--- src/rtl/debounce_fsm_pkg.sv ---
// Shared definitions for the push-button debouncers: FSM state encodings
// and a helper deciding which states present a high debounced level.
package debounce_fsm_pkg;

    typedef enum logic [1:0] {
        StZero  = 2'd0,
        StWait1 = 2'd1,
        StOne   = 2'd2,
        StWait0 = 2'd3
    } state_e;

    // The level only flips once a change is accepted, so WAIT0 still reads high.
    function automatic logic is_high_level(state_e st);
        return (st == StOne) || (st == StWait0);
    endfunction

endpackage

--- src/rtl/debounce_fsm_if.sv ---
// Signal bundle between the tick/button side and the debouncer outputs.
interface debounce_fsm_if;

    logic tick;
    logic sw_in;
    logic db_level;
    logic db_rise;
    logic db_fall;

    modport master (
        output tick,
        output sw_in,
        input  db_level,
        input  db_rise,
        input  db_fall
    );

    modport slave (
        input  tick,
        input  sw_in,
        output db_level,
        output db_rise,
        output db_fall
    );

endinterface

--- src/rtl/debounce_fsm_sync_ff.sv ---
// Multi-flop synchronizer for a raw asynchronous input; clears to 0 on reset.
module debounce_fsm_sync_ff #(
    parameter int unsigned STAGES = 2
) (
    input  logic clk,
    input  logic reset,
    input  logic d_i,
    output logic q_o
);

    logic [STAGES-1:0] sync_q;
    logic [STAGES-1:0] sync_d;

    // Shift the raw input one stage further along the chain each clock.
    always_comb begin
        sync_d = {sync_q[STAGES-2:0], d_i};
    end

    // Chain registers, asynchronously cleared.
    always_ff @(posedge clk or posedge reset) begin
        if (reset) begin
            sync_q <= '0;
        end else begin
            sync_q <= sync_d;
        end
    end

    assign q_o = sync_q[STAGES-1];

endmodule

--- src/rtl/debounce_fsm.sv ---
// Button debouncer: accepts a level change only after the synchronized input
// has held steady across STABLE_TICKS counted sample ticks, and emits
// registered level plus one-cycle rise/fall pulses.
module debounce_fsm
    import debounce_fsm_pkg::*;
#(
    parameter int unsigned STABLE_TICKS = 3,
    parameter int unsigned SYNC_STAGES  = 2
) (
    input  logic           clk,
    input  logic           reset,
    debounce_fsm_if.slave  bus
);

    localparam int unsigned      CntW    = $clog2(STABLE_TICKS + 1);
    localparam logic [CntW-1:0]  CntLast = CntW'(STABLE_TICKS - 1);
    localparam logic [CntW-1:0]  CntMax  = CntW'(STABLE_TICKS);

    logic            sw_s;
    state_e          state_q, state_d;
    logic [CntW-1:0] cnt_q, cnt_d;
    logic            level_q, level_d;
    logic            rise_q, rise_d;
    logic            fall_q, fall_d;

    debounce_fsm_sync_ff #(
        .STAGES (SYNC_STAGES)
    ) u_sync (
        .clk   (clk),
        .reset (reset),
        .d_i   (bus.sw_in),
        .q_o   (sw_s)
    );

    // Next state, stability count and output values. A revert beats a tick in
    // the same cycle, and the entry cycle into a WAIT state never counts.
    always_comb begin
        state_d = state_q;
        cnt_d   = cnt_q;
        rise_d  = 1'b0;
        fall_d  = 1'b0;
        unique case (state_q)
            StZero: begin
                if (sw_s) begin
                    state_d = StWait1;
                    cnt_d   = '0;
                end
            end
            StWait1: begin
                if (!sw_s) begin
                    state_d = StZero;
                    cnt_d   = '0;
                end else if (bus.tick) begin
                    if (cnt_q == CntLast) begin
                        state_d = StOne;
                        cnt_d   = '0;
                        rise_d  = 1'b1;
                    end else if (cnt_q != CntMax) begin
                        cnt_d = cnt_q + CntW'(1);
                    end
                end
            end
            StOne: begin
                if (!sw_s) begin
                    state_d = StWait0;
                    cnt_d   = '0;
                end
            end
            StWait0: begin
                if (sw_s) begin
                    state_d = StOne;
                    cnt_d   = '0;
                end else if (bus.tick) begin
                    if (cnt_q == CntLast) begin
                        state_d = StZero;
                        cnt_d   = '0;
                        fall_d  = 1'b1;
                    end else if (cnt_q != CntMax) begin
                        cnt_d = cnt_q + CntW'(1);
                    end
                end
            end
        endcase
        level_d = is_high_level(state_d);
    end

    // FSM, counter and registered outputs; reset drops any pending change.
    always_ff @(posedge clk or posedge reset) begin
        if (reset) begin
            state_q <= StZero;
            cnt_q   <= '0;
            level_q <= 1'b0;
            rise_q  <= 1'b0;
            fall_q  <= 1'b0;
        end else begin
            state_q <= state_d;
            cnt_q   <= cnt_d;
            level_q <= level_d;
            rise_q  <= rise_d;
            fall_q  <= fall_d;
        end
    end

    assign bus.db_level = level_q;
    assign bus.db_rise  = rise_q;
    assign bus.db_fall  = fall_q;

endmodule

--- src/flat_wrapper.sv ---
// flat-port wrapper written by rule: the top's interface ports become plain ports
module debounce_fsm_flat import debounce_fsm_pkg::*;
#(
    parameter int unsigned STABLE_TICKS = 3,
    parameter int unsigned SYNC_STAGES  = 2
)
  (clk, reset, bus_tick, bus_sw_in, bus_db_level, bus_db_rise, bus_db_fall);
  debounce_fsm_if bus_i ();
  input  logic clk;
  input  logic reset;
  input wire logic [$bits(bus_i.tick)-1:0] bus_tick;
  input wire logic [$bits(bus_i.sw_in)-1:0] bus_sw_in;
  output wire logic [$bits(bus_i.db_level)-1:0] bus_db_level;
  output wire logic [$bits(bus_i.db_rise)-1:0] bus_db_rise;
  output wire logic [$bits(bus_i.db_fall)-1:0] bus_db_fall;
  assign bus_i.tick = bus_tick;
  assign bus_i.sw_in = bus_sw_in;
  assign bus_db_level = bus_i.db_level;
  assign bus_db_rise = bus_i.db_rise;
  assign bus_db_fall = bus_i.db_fall;
  debounce_fsm #(.STABLE_TICKS(STABLE_TICKS), .SYNC_STAGES(SYNC_STAGES)) u_core (.clk(clk), .reset(reset), .bus(bus_i));
endmodule
--- config.mk ---
export PLATFORM = ihp-sg13g2
export DESIGN_NAME = debounce_fsm_flat
export DESIGN_NICKNAME = d
export VERILOG_FILES = /design/src/rtl/debounce_fsm_pkg.sv /design/src/rtl/debounce_fsm_if.sv /design/src/rtl/debounce_fsm_sync_ff.sv /design/src/rtl/debounce_fsm.sv /design/src/flat_wrapper.sv
export SDC_FILE = /design/constraint.sdc
export NUM_CORES = 1
export LEC_CHECK = 0
export BUFFER_PORTS_ARGS = -buffer_cell sg13g2_buf_4
export CORE_AREA = 24 24 87 90
export CTS_CLUSTER_SIZE = 5
export DETAILED_ROUTE_END_ITERATION = 10
export DIE_AREA = 0 0 111 114
export HOLD_SLACK_MARGIN = 0.02
export PLACE_DENSITY = 0.39
export SYNTH_ARGS = -nofsm -noshare
export SYNTH_HDL_FRONTEND = slang
export SYNTH_SLANG_ARGS = --single-unit
--- constraint.sdc ---
create_clock -name clk -period 0.8 [get_ports clk]
set_input_delay 0.12 -clock clk [delete_from_list [all_inputs] [get_ports clk]]
set_output_delay 0.12 -clock clk [all_outputs]
set_load 0.005 [all_outputs]
# After elaboration in Yosys (flattened, before gate mapping)
# Index checks and enable logic that the tools add are counted.
# Widths: inputs -> output; s select.
[word_totals]
reg_bits = 9
input_bits = 4
output_inout_bits = 3
elab_cells = 42
[classes]
n_addsub = 1
n_eq_ne = 9
mux = 23
n_reduce_logical = 3
[ops]
columns = ["operator", "count"]
rows = [
  ["$mux 2", 15],
  ["$pmux 2 s4", 2],
  ["$eq 2x2->1 const B", 5],
  ["$mux 1", 6],
  ["$ne 2x2->1 const B", 3],
  ["$add 2x1->2 const B", 1],
  ["$eq 2x1->1 const B", 1],
  ["$logic_not 2->1", 1],
  ["$reduce_and 2->1", 1],
  ["$logic_or 1x1->1", 1],
]

# Logic depth before layout (Yosys ltp)
# Gate-level depths: netlist of the first run.
[depth]
word_depth = 7
ltp_mapped = 3
mapped_depth_nobuf = 3

# Cells and area by module
# From an unflattened synthesis of the first run, not the netlist that was laid out.
[hier_totals]
hier_cells = 30
area_unflattened_um2 = 607.8
[modules_own_cells]
columns = ["mod", "n_inst", "cells_each", "area_each_um2", "seq_area_each_um2"]
rows = [
  ["debounce_fsm", 1, 27, 502.6, 293.9],
  ["debounce_fsm_sync_ff", 1, 3, 105.2, 98.0],
]

# Worst setup path before layout of the first run
# No wires, ideal clock.
[synth_timing]
kind = "register to register"
start = "register u_core.cnt_q[0]"
end = "register u_core.level_q (netlist: u_core.bus.db_level)"
setup_time_ns = 0.119
arrival_ns = 0.568
required_ns = 0.681
slack_ns = 0.114
path_stages_with_launch = 4
path_buffers = 0
period_less_slack_ns = 0.686
cell_sequence = "dfrbpq_1 inv_2 nand4_1 mux2_1"
[synth_via]
elab_chain_len = 7
word_cells_on_any_way = 11
cone_classes = "3 x eq/ne; 7 x mux; 1 x reduce/logical"
[synth_lines]
columns = ["element", "line_no", "rtl"]
rows = [
  ["from (decl)", "debounce_fsm.sv:21", "logic [CntW-1:0] cnt_q, cnt_d;"],
  ["from (signal assigned)", "debounce_fsm.sv:97", "cnt_q <= cnt_d;"],
  ["$eq 2x2->1 *", "debounce_fsm.sv:54, debounce_fsm.sv:74", ""],
  ["$mux 2 (on tied branches)", "debounce_fsm.sv:74, debounce_fsm.sv:54", ""],
  ["$mux 2 (on tied branches)", "debounce_fsm.sv:73, debounce_fsm.sv:53", ""],
  ["$mux 2 (on tied branches)", "debounce_fsm.sv:70, debounce_fsm.sv:50", ""],
  ["$pmux 2 s4 *", "debounce_fsm.sv:42", "unique case (state_q)"],
  ["$eq 2x2->1", "debounce_fsm_pkg.sv:14", "return (st == StOne) || (st == StWait0);"],
  ["$logic_or 1x1->1 *", "debounce_fsm_pkg.sv:14", ""],
  ["to (signal assigned)", "debounce_fsm.sv:98", "level_q <= level_d;"],
  ["to (decl)", "debounce_fsm.sv:22", "logic level_q, level_d;"],
]
# Mark *: on every way between the ends. The rest lies on a longest branch, timed or not.
# A chain may end at the register's enable or synchronous reset.

==> results_dict.tcl, run 1 <==
set metrics [dict create \
    dr.pass1.iters 2 \
    layout-drive-gt1-share 0.282 \
    cts_tree "built" \
    placed_area_um2 688 \
    yosys_register_bits 8 \
    clock_path_buffers 2 \
    synth_commonest_cells "8 x dfrbpq_1, 3 x inv_1" \
    grt_pass1_wl_mm 1.42 \
    port_buffers 6 \
    tap-cell-count 0 \
    initial_core_util 0.156 \
    hold_end "u_core.u_sync.sync_q[0]" \
    wl_metal3_um 485 \
    grt_start_max_net_pins 9 \
    yosys.area.top_type "dfrbpq_1" \
    hold_class "in2reg" \
    final_util 0.192 \
    critPathRequiredTime_ns 0.82 \
    whs_path_depth 1 \
    grt_pass1_vias 230 \
    p_switching_uw 185 \
    synth_nets 32 \
    use_metal3 0.0247 \
    post_drt_wl_per_cell_um 22.1 \
    intPower_uw 809 \
    p_leak_uw 0.195 \
    post-route-min-period_ns 0.708 \
    r2r_start "u_core.bus.db_level" \
    synthFlopType "dfrbpq_1" \
    die_w_um 111 \
    worst_setup_path_start_kind "flop" \
    power_uw 994 \
    hold_viol 0 \
    p_comb_frac 0.161 \
    grt_util_all_layers 0.0119 \
    yosysTopAreaCellShare 0.661 \
    r2r_end "u_core.cnt_q[1]" \
    min_from "bus_sw_in" \
    seq_area_frac_synth 0.661 \
    clock_sinks 8 \
    path_clk_slew_ns 0.05 \
    grt_use_metal2 0.0224 \
    worst_slew_pin_slew_ns 0.215 \
    cp.arrival_ns 0.73 \
    synth.area.top_cells "dfrbpq_1 66%, xnor2_1 4.9%, nand3b_1 4.3%" \
    ioPinCount 7 \
    fin_worst_skew_ns 0.00263 \
    seq_power_share 0.685 \
    via_per_inst 5.28 \
    core-area_mm2 0.00380 \
    drc_errors 0 \
    routed_wl_um 860 \
    area_delta_synth_final_pct 22.9 \
    synth_area_per_cell_um2 21.2 \
    final_max_slew_viol_count 0 \
    diodes 0 \
    postCtsSetupBuffers 0 \
    gp_congestion 0.474 \
    peakVddDrop_mv 4.20 \
    cts.repair.resized 0 \
    grt.overflow.total 0 \
    crit_path_end_kind "flop" \
    critPathMaxFanout 6 \
    rows 16 \
    fin_nets 45 \
    rrSetupSlack_ns 0.09 \
    chipHeight_um 114 \
    worstSkewPairLatency_ns 0.15 \
    grt_use_metal4 0 \
    rr_worst_depth 3 \
    hpwl_um 676 \
    tns_ns 0 \
    p_clk_frac 0.154 \
    num_vias 206 \
    busiest_layer "Metal3" \
    synth_cell_types 14 \
    synth.most_common_cell "dfrbpq_1" \
    cts_buffers 3 \
    h-tree-depth 1 \
    synth.cell_area_um2 593 \
    drv_fanout 0 \
    crit_type "reg2reg" \
    wl_metal2_um 375 \
    die_area_mm2 0.0127 \
    switching_share 0.186 \
    syn_inst 28 \
    drtAntennaViolNets 0 \
    drtIter0Drc 19 \
    max_cap_violations 0 \
    antenna_found_initial 0 \
    setup_violations 0 \
    pwr_density_cell_mw_per_mm2 1360 \
    slew_headroom 0.914 \
    wl_metal4_um 0 \
    stdcell_area_um2 729 \
    clockRootBuffer "buf_2" \
    hold_buffers 0 \
    synth_warnings 1 \
    fin_crit_sh 0.885 \
    rsz0062_at_grt "no" \
    fmax_ghz 1.41 \
    outcome "completed" \
]
[registers in the layout (all words and copies together) (netlist names)]
signal	flops
u_core.cnt_q	2
u_core.u_sync.sync_q	2
u_core.bus.db_rise	1
u_core.bus.db_fall	1
u_core.bus.db_level	1
u_core.state_q	1
[worst max-delay path, cell delays in order (launching register included)]
cell and delay (ns):
dfrbpq_1 0.26, xor2_1 0.15, nand2_1 0.09, o21ai_1 0.09
[worst max path at each step]
stage	endpoint	slack, ns	depth (start not counted)	startpoint
2_1_floorplan	u_core.bus.db_level	0.11	3	u_core.cnt_q[0]
3_5_place_dp	u_core.bus.db_level	0.04	3	u_core.cnt_q[0]
3_3_place_gp	u_core.bus.db_level	0.006	2	u_core.cnt_q[1]
4_1_cts	u_core.bus.db_level	0.02	2	u_core.cnt_q[1]
6_report	u_core.cnt_q[1]	0.09	3	u_core.bus.db_level
5_1_grt	u_core.cnt_q[1]	0.01	3	u_core.bus.db_level
[power by group through the flow]
stage | Sequential (uW) | Clock (uW) | Combinational (uW)
finish | 681 | 153 | 160
detailed placement | 689 | 0 | 161
global placement | 692 | 0 | 162
floorplan | 680 | 0 | 105
CTS | 682 | 163 | 160
global route | 690 | 182 | 182
[logic make-up (layout without fill, tap and decap cells)]
kind of cell	count (synthesis)	in the layout	synth area share
compound gates	3	3	0.0459
xor+xnor	3	3	0.0734
buf+inv	4	15	0.0398
flops	8	8	0.661
mux	1	1	0.0306
simple gates	9	9	0.150
[per-stage QoR]
step	hold slack, ns	worst slack [ns]	instances
2_1_floorplan	0.152	0.114	28
3_3_place_gp	0.186	0.00593	35
3_5_place_dp	0.184	0.0407	35
4_1_cts	0.0461	0.0192	38
5_1_grt	0.0267	0.0110	39
6_report	0.0540	0.0924	39
[area by class of cell]
class,instances,area (um2)
Multi-Input combinational cell,16,178
Sequential cell,8,392
Inverter,4,23.6
Clock buffer,3,27.2
Timing Repair Buffer,8,109
Fill cell,274,3070
[placed cells by master (no fill, tap or decap)]
cell,netlist,layout
xnor2_1,2,2
and2_1,1,1
inv_1,3,3
a21oi_1,1,1
dfrbpq_1,8,8
buf_4,0,7
inv_2,1,1
o21ai_1,2,2
xor2_1,1,1
buf_1,0,1
buf_2,0,3
nand3b_1,2,2
nand2_1,1,1
nand4_1,1,1
nor2b_1,2,2
mux2_1,1,1
nor3_1,2,2
[routing by layer]
metal,up-vias,share of wire
Metal1,121,-
Metal2,85,0.44
Metal3,0,0.56
Metal4,0,0
Metal5,-,0
Note: power is estimated with default switching activity, not from simulation.
==> inputs of run 2 (changes only) <==
Settings changed: RECOVER_POWER set to 50.
==> run 2 against run 1 <==
Via count up 0.97%. Utilization unchanged. Hold slack better by 0.13 ns. Combinational power about the same. Register-to-register slack about the same. Largest power group unchanged.
==> results_dict.tcl, run 2 (synthesis results as in run 1) <==
set metrics [dict create \
    outcome "completed" \
    drv_fanout 0 \
    critPathRequiredTime_ns 0.82 \
    dr.pass1.iters 2 \
    clock_sinks 8 \
    antenna_found_initial 0 \
    switching_share 0.186 \
    p_comb_frac 0.160 \
    clock_path_buffers 2 \
    p_leak_uw 0.195 \
    drtIter0Drc 19 \
    wl_metal3_um 484 \
    cts.repair.resized 0 \
    hold_class "in2reg" \
    hold_buffers 0 \
    fill_cells 274 \
    critPathMaxFanout 6 \
    cp.arrival_ns 0.73 \
    rows 16 \
    port_buffers 6 \
    fmax_ghz 1.41 \
    worstSkewPairLatency_ns 0.15 \
    placed_area_um2 688 \
    cp_slowest_stage_delay_ns 0.26 \
    core-area_mm2 0.00380 \
    drtAntennaViolNets 0 \
    layout-drive-gt1-share 0.231 \
    grt_util_all_layers 0.0119 \
    area_delta_synth_final_pct 22.9 \
    via_per_inst 5.33 \
    tns_ns 0 \
    setup_violations 0 \
    hpwl_um 676 \
    critPathSlowestCell "dfrbpq_1" \
    cts_buffers 3 \
    tap-cell-count 0 \
    initial_core_util 0.156 \
    fin_crit_sh 0.885 \
    h-tree-depth 1 \
    worst_setup_path_start_kind "flop" \
    ioPinCount 7 \
    drc_errors 0 \
    worst_slew_pin_slew_ns 0.215 \
    p_switching_uw 185 \
    critical_path.cell_chain "xor2_1 -> nand2_1 -> o21ai_1" \
    stdcell_area_um2 729 \
    post-route-min-period_ns 0.708 \
    die_w_um 111 \
    cts_tree "built" \
    rsz0062_at_grt "no" \
    post_drt_wl_per_cell_um 21.9 \
    p_clk_frac 0.154 \
    fin_nets 45 \
    final_max_slew_viol_count 0 \
    hold_viol 0 \
    slew_headroom 0.914 \
    wl_metal4_um 0 \
    grt_pass1_vias 230 \
    crit_type "reg2reg" \
    peakVddDrop_mv 4.19 \
    grt_pass1_wl_mm 1.42 \
    crit_path_end_kind "flop" \
    grt_start_max_net_pins 9 \
    cp_num_buf_inv 0 \
    routed_wl_um 856 \
    die_area_mm2 0.0127 \
    diodes 0 \
    path_delay_family "flip-flops" \
    path_clk_slew_ns 0.05 \
    final_cell_mix "8 x dfrbpq_1, 5 x buf_4, 3 x inv_1, 3 x buf_2" \
    intPower_uw 808 \
    seq_power_share 0.686 \
    wl_metal2_um 372 \
    layout_commonest_cell "dfrbpq_1" \
    gp_congestion 0.474 \
    chipHeight_um 114 \
    fin_worst_skew_ns 0.00263 \
    pwr_density_cell_mw_per_mm2 1360 \
    clockRootBuffer "buf_2" \
    reg_top3 "u_core.cnt_q (2), u_core.u_sync.sync_q (2)" \
    grt.overflow.total 0 \
    num_vias 208 \
    max_cap_violations 0 \
]
[run 2: power groups by stage]
stage	Combinational [uW]	Sequential (uW)	Clock [uW]
final	159	681	153
after global routing	181	690	182
after CTS	160	682	163
after detailed placement	161	689	0
after global placement	162	692	0
after floorplan	105	680	0
[run 2: what timing repair did]
| item | in CTS | in global routing |
|---|---|---|
| setup endpoints to repair | 0 | 3 |
| setup buffers | 0 | 1 |
| hold endpoints to repair | 0 | 0 |
[run 2: metal layers]
layer | share of wire | global-route usage
Metal4 | 0 | 0
Metal2 | 0.43 | 0.0224
Metal3 | 0.57 | 0.0247
Metal5 | 0 | 0
[run 2: layout make-up]
cell class,count,area (um2),share of cell area
clock buffer,3,27.2,0.0373
inverter,4,23.6,0.0323
multi-input combinational,16,178,0.244
sequential,8,392,0.537
timing repair buffer,8,109,0.149
[run 2: metrics by stage]
| stage | cells | power (uW) | setup slack, ns | util | hold slack (ns) |
|---|---|---|---|---|---|
| 2_1_floorplan | 28 | 785 | 0.114 | - | 0.152 |
| 3_3_place_gp | 35 | 854 | 0.00593 | 0.181 | 0.186 |
| 3_5_place_dp | 35 | 850 | 0.0407 | 0.181 | 0.184 |
| 4_1_cts | 38 | 1000 | 0.0192 | 0.188 | 0.0461 |
| 5_1_grt | 39 | 1050 | 0.0110 | 0.192 | 0.164 |
| 6_report | 39 | 993 | 0.0924 | 0.192 | 0.186 |
[run 2: worst register-to-register path, stage delays in order, from the launching register on]
cell	delay [ns]
dfrbpq_1	0.26
xor2_1	0.15
nand2_1	0.09
o21ai_1	0.09
[run 2: final timing paths]
kind,slack [ns],cells after the start,to,start
worst max-delay path,0.09,3,u_core.cnt_q[1],u_core.bus.db_level
worst min-delay path,0.19,1,u_core.u_sync.sync_q[0],bus_sw_in
worst max register to register,0.09,3,u_core.cnt_q[1],u_core.bus.db_level
worst min register to register,0.20,0,u_core.u_sync.sync_q[1],u_core.u_sync.sync_q[0]
max in group asynchronous,0.29,2,u_core.bus.db_fall,reset
min in group asynchronous,0.48,2,u_core.u_sync.sync_q[1],reset
==> inputs of run 3 (changes only) <==
Settings changed: CTS_BUF_LIST set to sg13g2_buf_8 sg13g2_buf_16.
==> run 3 against run 2 <==
Worst setup slack better by 0.0096 ns. Critical path type unchanged. Largest power group unchanged. Sequential share of layout area is 3.0 points lower. Flip-flop and latch count stayed put. Sequential power hardly changed.
==> results_dict.tcl, run 3 (synthesis results as in run 1) <==
set metrics [dict create \
    post-route-min-period_ns 0.698 \
    via_per_inst 5.33 \
    pwr_density_cell_mw_per_mm2 1580 \
    hold_viol 0 \
    grt_start_max_net_pins 9 \
    critPathMaxFanout 6 \
    final_util 0.203 \
    clock_sinks 8 \
    slew_headroom 0.913 \
    worst_setup_path_start_kind "flop" \
    dr.pass1.iters 2 \
    h-tree-depth 1 \
    diodes 0 \
    clock_path_buffers 2 \
    critPathRequiredTime_ns 0.79 \
    ioPinCount 7 \
    drv_fanout 0 \
    fin_cells 39 \
    hold_buffers 0 \
    gp_congestion 0.474 \
    final_max_slew_viol_count 0 \
    layout_commonest_cell "dfrbpq_1" \
    worstSkewPairLatency_ns 0.12 \
    crit_path_end_kind "flop" \
    clockRootBuffer "buf_8" \
    die_area_mm2 0.0127 \
    rsz0062_at_grt "no" \
    grt.overflow.total 0 \
    max_cap_violations 0 \
    chipHeight_um 114 \
    drc_errors 0 \
    fin_crit_sh 0.873 \
    hold_class "reg2reg" \
    drtIter0Drc 16 \
    cts_tree "built" \
    grt_util_all_layers 0.0117 \
    dp_cells 35 \
    drtAntennaViolNets 0 \
    path_clk_slew_ns 0.02 \
    layout-drive-gt1-share 0.231 \
    cts_buffers 3 \
    fill_cells 272 \
    routed_wl_um 847 \
    placed_area_um2 688 \
    final_cell_mix "8 x dfrbpq_1, 5 x buf_4, 3 x inv_1, 3 x buf_8" \
    hpwl_um 676 \
    setup_violations 0 \
    grt_pass1_wl_mm 1.40 \
    die_w_um 111 \
    antenna_found_initial 0 \
    cts.repair.resized 0 \
    rows 16 \
    reg_top3 "u_core.cnt_q (2), u_core.u_sync.sync_q (2)" \
    crit_type "reg2reg" \
    cp.arrival_ns 0.69 \
    num_vias 208 \
    core-area_mm2 0.00380 \
    initial_core_util 0.156 \
    postCtsSetupBuffers 0 \
    outcome "completed" \
    fmax_ghz 1.43 \
    power_uw 1220 \
    worst_slew_pin_slew_ns 0.217 \
    post_drt_wl_per_cell_um 21.7 \
    peakVddDrop_mv 9.53 \
    tns_ns 0 \
    grt_pass1_vias 230 \
    port_buffers 6 \
    area_delta_synth_final_pct 30.3 \
    fin_worst_skew_ns 0.00139 \
    tap-cell-count 0 \
    p_leak_uw 0.194 \
    fin_nets 45 \
    stdcell_area_um2 773 \
]
## run 3: cell count changes in the layout (fill, tap and decap cells not counted)
| cell | change |
|---|---|
| buf_8 | +3 |
| buf_2 | -3 |
## run 3: final cells by class
cell class,count,area (um2),share of cell area
inverter,4,23.6,0.0305
multi-input combinational,16,178,0.230
sequential,8,392,0.507
clock buffer,3,70.8,0.0915
timing repair buffer,8,109,0.141
## run 3: worst max-delay path, cell delays in order, from the launching register on
cell and delay [ns]:
dfrbpq_1 0.25, xor2_1 0.15, nand2_1 0.09, o21ai_1 0.09
## run 3: report_power, final
group | switching (uW) | total (uW) | internal (uW)
Sequential | 47.6 | 684 | 637
Combinational | 58.8 | 160 | 101
Clock | 100 | 375 | 275
## run 3: path summary, 6_finish.rpt
kind	start	slack, ns	end	cells past startpoint
setup / recovery	u_core.bus.db_level	0.10	u_core.cnt_q[1]	3
hold / removal	u_core.u_sync.sync_q[0]	0.19	u_core.u_sync.sync_q[1]	0
setup reg to reg	u_core.bus.db_level	0.10	u_core.cnt_q[1]	3
hold reg to reg	u_core.u_sync.sync_q[0]	0.19	u_core.u_sync.sync_q[1]	0
max in group asynchronous	reset	0.26	u_core.bus.db_fall	2
min in group asynchronous	reset	0.51	u_core.u_sync.sync_q[1]	2
## run 3: routing by layer
metal | global-route usage | vias up | routed length [um] | part of all wire
Metal4 | 0 | 0 | 0 | 0
Metal1 | - | 122 | - | -
Metal3 | 0.0239 | 0 | 489 | 0.58
Metal2 | 0.0224 | 86 | 357 | 0.42
Metal5 | 0 | - | 0 | 0
## run 3: per-stage QoR
| step | setup WS [ns] | hold slack, ns |
|---|---|---|
| 6_report | 0.102 | 0.191 |
| 3_5_place_dp | 0.0407 | 0.184 |
| 3_3_place_gp | 0.00593 | 0.186 |
| 5_1_grt | 0.0263 | 0.200 |
| 4_1_cts | 0.0239 | 0.0830 |
| 2_1_floorplan | 0.114 | 0.152 |
